[config.mk]
export PLATFORM = asap7
export DESIGN_NAME = uart_tx_burst
export DESIGN_NICKNAME = d
export VERILOG_FILES = /design/src/rtl/uart_pkg.sv /design/src/rtl/uart_baud_tick.sv /design/src/rtl/uart_tx_burst.sv
export SDC_FILE = /design/constraint.sdc
export NUM_CORES = 1
export LEC_CHECK = 0
export BUFFER_PORTS_ARGS = -buffer_cell BUFx3_ASAP7_75t_R
export CORE_UTILIZATION = 55
export CORNER = BC
export CTS_BUF_LIST = BUFx16f_ASAP7_75t_R
export DETAILED_ROUTE_END_ITERATION = 12
export PLACE_DENSITY_LB_ADDON = 0.3
export SETUP_SLACK_MARGIN = 20.0
export SYNTH_ARGS = -nofsm -noshare
export SYNTH_HDL_FRONTEND = slang
export SYNTH_SLANG_ARGS = --single-unit
[constraint.sdc]
# times in ps, capacitances in fF
create_clock -name i_clk -period 277 [get_ports i_clk]
set_clock_uncertainty 10 [all_clocks]
set_input_delay 27.7 -clock i_clk [delete_from_list [all_inputs] [get_ports i_clk]]
set_output_delay 27.7 -clock i_clk [all_outputs]
set_load 2 [all_outputs]
[src/rtl/uart_pkg.sv]
// Shared UART transmitter types: FSM state encoding and line idle level.
// UART_TX_BURST_PARITY_EN adds the PARITY state to the encoding.
package uart_pkg;

  typedef enum logic [2:0] {
    ST_IDLE,
    ST_START,
    ST_DATA,
`ifdef UART_TX_BURST_PARITY_EN
    ST_PARITY,
`endif
    ST_STOP
  } tx_state_e;

  localparam logic LINE_IDLE = 1'b1;

endpackage

[src/rtl/uart_baud_tick.sv]
// Bit-period timer: o_tick marks the last clock of each BAUD_PRESCALER-long bit.
// Holds at zero while i_run is low, so every run starts a fresh bit period.
module uart_baud_tick #(
  parameter int unsigned BAUD_PRESCALER = 200
) (
  input  logic i_clk,
  input  logic i_rst,
  input  logic i_run,
  output logic o_tick
);

  localparam int unsigned CNT_W = 16;
  localparam logic [CNT_W-1:0] CNT_LAST = CNT_W'(BAUD_PRESCALER - 1);

  logic [CNT_W-1:0] cnt_q;

  always_ff @(posedge i_clk or posedge i_rst) begin
    if (i_rst) begin
      cnt_q <= '0;
    end else if (!i_run || cnt_q == CNT_LAST) begin
      cnt_q <= '0;
    end else begin
      cnt_q <= cnt_q + CNT_W'(1);
    end
  end

  assign o_tick = i_run && (cnt_q == CNT_LAST);

endmodule

[src/rtl/uart_tx_burst.sv]
// Burst UART transmitter: captures WORDS characters on load and sends them back to back.
// Define UART_TX_BURST_PARITY_EN to append a parity bit (sense set by PARITY_ODD) to each character.
module uart_tx_burst
  import uart_pkg::*;
#(
  parameter int unsigned BAUD_PRESCALER = 200,
  parameter int unsigned DATA_BITS      = 8,
  parameter int unsigned WORDS          = 4,
  parameter int unsigned STOP_BITS      = 1,
  parameter int unsigned PARITY_ODD     = 0
) (
  input  logic                       i_clk,
  input  logic                       i_rst,
  input  logic [WORDS*DATA_BITS-1:0] i_data,
  input  logic                       i_valid,
  output logic                       o_ready,
  output logic                       o_busy,
  output logic                       o_done,
  output logic                       o_tx
);

  localparam int unsigned PAY_W  = WORDS * DATA_BITS;
  localparam int unsigned BIT_W  = 4;
  localparam int unsigned WORD_W = 5;

  // Reject out-of-range configurations at elaboration.
  if (BAUD_PRESCALER < 2 || BAUD_PRESCALER > 65535) begin : g_bad_prescaler
    $error("uart_tx_burst: BAUD_PRESCALER out of range");
  end
  if (DATA_BITS < 5 || DATA_BITS > 9) begin : g_bad_data_bits
    $error("uart_tx_burst: DATA_BITS out of range");
  end
  if (WORDS < 1 || WORDS > 16) begin : g_bad_words
    $error("uart_tx_burst: WORDS out of range");
  end
  if (STOP_BITS < 1 || STOP_BITS > 2) begin : g_bad_stop_bits
    $error("uart_tx_burst: STOP_BITS out of range");
  end
  if (PARITY_ODD > 1) begin : g_bad_parity_odd
    $error("uart_tx_burst: PARITY_ODD must be 0 or 1");
  end

  tx_state_e          state_q, state_d;
  logic [PAY_W-1:0]   shreg_q, shreg_d;
  logic [BIT_W-1:0]   bit_q, bit_d;
  logic [WORD_W-1:0]  word_q, word_d;
  logic               stop_q, stop_d;
  logic               tx_d, ready_d, busy_d, done_d;
  logic               tick, run, load;
`ifdef UART_TX_BURST_PARITY_EN
  logic               par_q, par_d;
`endif

  assign load = i_valid & o_ready;
  assign run  = (state_q != ST_IDLE);

  uart_baud_tick #(
    .BAUD_PRESCALER(BAUD_PRESCALER)
  ) u_baud_tick (
    .i_clk  (i_clk),
    .i_rst  (i_rst),
    .i_run  (run),
    .o_tick (tick)
  );

  always_ff @(posedge i_clk or posedge i_rst) begin
    if (i_rst) begin
      state_q <= ST_IDLE;
      shreg_q <= '0;
      bit_q   <= '0;
      word_q  <= '0;
      stop_q  <= 1'b0;
      o_tx    <= LINE_IDLE;
      o_ready <= 1'b1;
      o_busy  <= 1'b0;
      o_done  <= 1'b0;
`ifdef UART_TX_BURST_PARITY_EN
      par_q   <= 1'b0;
`endif
    end else begin
      state_q <= state_d;
      shreg_q <= shreg_d;
      bit_q   <= bit_d;
      word_q  <= word_d;
      stop_q  <= stop_d;
      o_tx    <= tx_d;
      o_ready <= ready_d;
      o_busy  <= busy_d;
      o_done  <= done_d;
`ifdef UART_TX_BURST_PARITY_EN
      par_q   <= par_d;
`endif
    end
  end

  // Next state; the current data bit always sits in shreg[0].
  always_comb begin
    state_d = state_q;
    shreg_d = shreg_q;
    bit_d   = bit_q;
    word_d  = word_q;
    stop_d  = stop_q;
    done_d  = 1'b0;
`ifdef UART_TX_BURST_PARITY_EN
    par_d   = par_q;
`endif
    case (state_q)
      ST_IDLE: begin
        if (load) begin
          state_d = ST_START;
          shreg_d = i_data;
          word_d  = '0;
        end
      end
      ST_START: begin
        if (tick) begin
          state_d = ST_DATA;
          bit_d   = '0;
`ifdef UART_TX_BURST_PARITY_EN
          par_d   = 1'b0;
`endif
        end
      end
      ST_DATA: begin
        if (tick) begin
          shreg_d = shreg_q >> 1;
`ifdef UART_TX_BURST_PARITY_EN
          par_d   = par_q ^ shreg_q[0];
`endif
          if (bit_q == BIT_W'(DATA_BITS - 1)) begin
`ifdef UART_TX_BURST_PARITY_EN
            state_d = ST_PARITY;
`else
            state_d = ST_STOP;
`endif
            stop_d  = 1'b0;
          end else begin
            bit_d = bit_q + BIT_W'(1);
          end
        end
      end
`ifdef UART_TX_BURST_PARITY_EN
      ST_PARITY: begin
        if (tick) begin
          state_d = ST_STOP;
          stop_d  = 1'b0;
        end
      end
`endif
      ST_STOP: begin
        if (tick) begin
          if (stop_q == 1'(STOP_BITS - 1)) begin
            if (word_q == WORD_W'(WORDS - 1)) begin
              state_d = ST_IDLE;
              done_d  = 1'b1;
            end else begin
              state_d = ST_START;
              word_d  = word_q + WORD_W'(1);
            end
          end else begin
            stop_d = 1'b1;
          end
        end
      end
      default: state_d = ST_IDLE;
    endcase

    // Line level follows the next state so o_tx lines up with state_q.
    tx_d = LINE_IDLE;
    case (state_d)
      ST_START:  tx_d = 1'b0;
      ST_DATA:   tx_d = shreg_d[0];
`ifdef UART_TX_BURST_PARITY_EN
      ST_PARITY: tx_d = par_d ^ 1'(PARITY_ODD);
`endif
      default:   tx_d = LINE_IDLE;
    endcase
    ready_d = (state_d == ST_IDLE);
    busy_d  = (state_d != ST_IDLE);
  end

endmodule

Yosys cells after proc, flatten, opt, wreduce, memory -nomap -nowiden
Index checks and enable logic that the tools add are counted.

word-level totals
  bits in registers = 65
  output and inout bits = 4

cells by class
  add/subtract/negate cells = 3
  equal/unequal tests = 16
  muxes and demuxes = 31
  bitwise operators = 1
  reduce and logical (&&, ||, !) cells = 15

operators by type and width
  operator                                              count
  2-to-1 mux 32 bit                                     2
  case mux 32 bit (2 select lines)                      1
  2-to-1 mux 5 bit                                      4
  2-to-1 mux 3 bit                                      6
  adder 16 x 1 -> 16 bit, second input constant         1
  equality test 16 x 8 -> 1 bit, second input constant  1
  2-to-1 mux 16 bit                                     1
  inequality test 2 bit, second input constant          8
  2-to-1 mux 4 bit                                      3
  case mux 3 bit (4 select lines)                       1
  case mux 5 bit (2 select lines)                       1
  equality test 3 x 2 -> 1 bit, second input constant   3
  2-to-1 mux 1 bit                                      9
  case mux 4 bit (2 select lines)                       1
  AND reduction 4 bit                                   2
  nonzero test 2 bit                                    4
  equality test 3 x 1 -> 1 bit, second input constant   2
  zero test 3 bit                                       2
  nonzero test 3 bit                                    2
  adder 5 x 1 -> 5 bit, second input constant           1
  equality test 5 x 2 -> 1 bit, second input constant   1
  AND reduction 5 bit                                   1
  adder 4 x 1 -> 4 bit, second input constant           1
  equality test 4 x 3 -> 1 bit, second input constant   1
  6 further kinds                                       7

Logic depth before layout (Yosys ltp)
  depth after elaboration = 7
  mapped depth = 8
  mapped depth without buffers = 6

Hierarchy
A second synthesis with hierarchy kept.

second synthesis, totals
  cell total of the unflattened synthesis = 312
  area, all modules = 47.531 um^2

modules (own cells, without submodules)
  module          instances  cells each  area an instance (um^2)
  uart_tx_burst   1          237         35.502
  uart_baud_tick  1          75          12.028

Worst setup path before layout
No wires, ideal clock.

  path type = register -> register
  start = register u_baud_tick.cnt_q[1]
  end = register u_baud_tick.cnt_q[15]
  library setup time = 14.6 ps
  data arrival time = 216.5 ps
  required time = 252.4 ps
  slack = 35.9 ps
  stages on the path, launching flop included = 7
  buffers on the path = 0
  clock period less this slack = 241.1 ps
  path through = DFFASRHQNx1 > OR4x2 > OR4x2 > OR4x2 > NOR2x2 > XNOR2x1 > AND2x4

between the ends
  longest elaborated chain between the ends = 3

ends and longest elaborated chain
  item                                                            line                  RTL
  start: declaration                                              uart_baud_tick.sv:15  logic [CNT_W-1:0] cnt_q;
  start signal: assignment                                        uart_baud_tick.sv:23  cnt_q <= cnt_q + CNT_W'(1);
  branches (longest 2 deep; another with adder 16 x 1 -> 16 bit)  -
  2-to-1 mux 16 bit *                                             uart_baud_tick.sv:20  end else if (!i_run || cnt_q == CNT_LAST) begin

Mark *: on every way between the ends.
A chain may end at the register's enable or synchronous reset.

Worst setup path in the final report
  start = register u_baud_tick.cnt_q[2]
  end = register u_baud_tick.cnt_q[15]

Same word-level chain as after synthesis.

==> results.py <==
metrics = {
    "clock_network": {
        "cts_root_buf": "BUFx16f",
        "cts_max_level": 3,
        "cts_buffer_depth": 2,
        "cts_hold_buf": 2,
        "cts_sinks": 63,
        "clkTransAtPathRegs_ps": 9,
        "clock_latency_ps": 37,
        "postCtsResizedCells": 0,
        "postCtsSetupBuffers": 0,
        "numCtsBuffers": 9,
        "cts_tree": "done",
    },
    "synthesis": {
        "syn-cell-area_um2": 47.3,
        "ys_types": 32,
        "yosys.area.top_type": "DFFASRHQNx1",
        "yosys.area.top_type_share": 0.505,
        "yosys_warnings": 1,
        "ys_ff_latch": 63,
        "avgSynthCellArea_um2": 0.155,
        "synthTopCellsByArea": "DFFASRHQNx1, NAND2x1, OAI21x1",
        "ys_seq_area_frac": 0.505,
        "syn_inst": 304,
    },
    "sta": {
        "maxSlewHeadroom": 0.584,
        "period_share": 0.892,
        "setup_viol": 0,
        "hold_viol_final": 0,
        "finalMaxSlewViolations": 0,
        "setup-tns-final_ps": 0,
        "tightest_slew_ps": 133,
        "period_minus_slack_ps": 247,
        "rsz0062_at_grt": "no",
        "fmax_mhz": 4040,
    },
    "critical_path": {
        "timing.critical_path.required_ps": 288,
        "critical_path.max_fanout": 8,
        "cp-start-kind": "flop",
        "critPathKind": "reg2reg",
        "endpoint": "u_baud_tick.cnt_q[15]$_DFF_PP0_",
        "critical_path.top_delay_family": "simple AND/OR/NAND/NOR gates",
        "crit_cells": 6,
        "reg2reg_depth": 6,
        "timing.rr.start": "u_baud_tick.cnt_q[2]$_DFF_PP0_",
        "rrSetupSlack_ps": 30,
        "crit_arrival_ps": 259,
        "critPathSlowestCell": "DFFASRHQNx1",
        "cp-startpoint": "u_baud_tick.cnt_q[2]$_DFF_PP0_",
        "r2r_end": "u_baud_tick.cnt_q[15]$_DFF_PP0_",
        "cp_cell_sequence": "OR4x2 -> OR4x2 -> OR4x2 -> NOR2x2 -> XNOR2x1 -> AND2x4",
        "end_kind": "flop",
        "crit_buf_inv": 0,
        "crit_top_cell": "OR4x2",
        "slowest_delay_ps": 52,
    },
    "power_and_ir_drop": {
        "vdd_drop_max_mv": 5.99,
        "power.density_mw_per_mm2": 13000,
        "p_leak_nw": 35.5,
    },
    "cells_and_area": {
        "utilization": 0.690,
        "syn_to_final_growth_pct": 23.8,
        "antennaDiodeCount": 0,
        "seqCellArea_um2": 23.9,
        "nets": 444,
        "fin_cells": 482,
        "layout-drive-gt1-share": 0.304,
        "multi_input_area_um2": 21.5,
        "fillers": 435,
    },
    "route": {
        "drt-wirelength-per-cell_um": 1.59,
        "antenna_left": 0,
        "m3WireLength_um": 390,
        "drtPass1Iterations": 4,
        "post-route-drc-count": 0,
        "viasPerCell": 6.40,
        "highest_layer": "M5",
        "drtIter0Drc": 73,
        "wl_um": 767,
        "wl_m4_um": 65,
        "wl_m2_um": 282,
        "vias": 3087,
    },
    "placed_design": {
        "gp_congestion": 0.527,
        "dp_hpwl_um": 556,
        "port-buffer-count": 38,
        "placedCellCount": 464,
    },
    "global_routing": {
        "gr-total-overflow": 0,
        "grt_pass1_vias": 3024,
        "grt_pass1_wl_mm": 1.32,
        "gr-usage-all-layers": 0.0789,
        "grt_max_degree": 42,
    },
    "die": {
        "initial_core_util": 0.557,
        "die_h_um": 11.3,
        "fp.dieArea_um2": 127,
        "num_rows": 34,
        "ios": 39,
        "die_x_um": 11.3,
        "coreArea_um2": 84.8,
    },
    "outcome": {
        "status": "complete, no violations",
    },
    "min_path": {
        "min_path_type": "in2reg",
    },
    "flow_run": {
        "max_cap_violations": 0,
    },
}
==> worst reg2reg max path: stages, from the launching register on <==
cell and delay [ps]:
DFFASRHQNx1 52, OR4x2 45, OR4x2 42, OR4x2 40, NOR2x2 10, XNOR2x1 17
AND2x4 16
==> state kept, by name (all words and copies together), names as in the netlist <==
| name | count |
|---|---|
| o_done | 1 |
| bit_q | 4 |
| o_busy | 1 |
| u_baud_tick.cnt_q | 16 |
| o_tx | 1 |
| word_q | 5 |
| o_ready | 1 |
| shreg_q | 32 |
| state_q | 2 |
==> per-stage QoR <==
stage	cell area (um2)	hold WS, ps	worst slack, ps	total power (W)
floorplan	50.0	18.3	35.9	0.000266
global placement	54.9	27.4	35.5	0.000284
detailed placement	54.9	27.7	32.7	0.000284
CTS	58.5	5.12	30.7	0.000763
global route	58.5	5.27	25.9	0.000777
finish	58.5	5.54	29.8	0.000762
==> layout make-up <==
| class | instances | area share |
|---|---|---|
| multi-input combinational | 210 | 0.367 |
| tap | 68 | 0.0339 |
| clock buffer | 9 | 0.0494 |
| clock inverter | 7 | 0.00997 |
| tie | 63 | 0.0471 |
| timing repair buffer | 48 | 0.0733 |
| sequential | 63 | 0.408 |
| inverter | 14 | 0.0107 |
==> how the worst min path moves through the flow <==
stage	startpoint	endpoint	cells past startpoint	slack (ps)
2_1_floorplan	i_data[30]	shreg_q[30]$_DFFE_PP0P_	2	18
3_3_place_gp	shreg_q[24]$_DFFE_PP0P_	shreg_q[24]$_DFFE_PP0P_	1	27
3_5_place_dp	shreg_q[10]$_DFFE_PP0P_	shreg_q[10]$_DFFE_PP0P_	1	28
4_1_cts	i_data[24]	shreg_q[24]$_DFFE_PP0P_	4	5
5_1_grt	i_data[28]	shreg_q[28]$_DFFE_PP0P_	4	5
6_report	i_data[26]	shreg_q[26]$_DFFE_PP0P_	4	6
==> placed cells by master (no fill, tap or decap), drive strengths merged <==
cell type,count
OR5,1
NAND3,4
OR2,7
BUF,57
OR3,13
OA211,1
NOR2,6
INV,21
DFFASRHQN,63
NAND2,50
OR4,9
TIEHI,63
AND3,22
OA21,33
OAI21,36
AOI21,1
XOR2,4
AOI211,1
AO21,4
NOR3,1
AND4,5
AND2,8
AOI22,1
XNOR2,3
==> per-layer routing <==
metal  vias up  global-route usage
M1        1180                   -
M2        1733               0.175
M3         144               0.163
M4          30              0.0207
M5           0              0.0288
M6           0                   0
M7           -                   0
==> kinds of logic (layout without fill, tap and decap cells) <==
logic type,after synthesis,count (layout),synth area share
and+or+nand+nor,126,126,0.251
DFF,63,63,0.505
other,1,63,0.000926
AOI/OAI and AO/OA,77,77,0.179
buffers and inverters,30,78,0.0392
xor gates and xnor gates,7,7,0.0241
==> synthesized netlist by cell type <==
cell         number
OR5x1             1
AOI21x1           1
OR3x1            11
BUFx6f            1
INVx1            14
OR4x1             6
NAND3x1           4
NOR2x1            5
OA211x2           1
OA21x2           33
AOI22x1           1
BUFx2            15
OR2x4             1
XOR2x2            4
AO21x1            4
NOR3x1            1
OAI21x1          36
OR3x4             1
AND2x2            7
AND4x1            5
OR2x2             6
AND3x1           22
XNOR2x2           2
DFFASRHQNx1      63
XNOR2x1           1
AND2x4            1
OR4x2             3
OR3x2             1
NAND2x1          50
TIEHIx1           1
NOR2x2            1
AOI211x1          1
==> power breakdown <==
group | leakage (nW) | total, W | switching, W | internal [W]
Clock | 3.36 | 0.000482 | 0.000173 | 0.000309
Sequential | 7.36 | 0.000247 | 0 | 0.000247
Combinational | 24.8 | 0.0000330 | 0.0000196 | 0.0000134
Power figures use the tool's default switching activity.
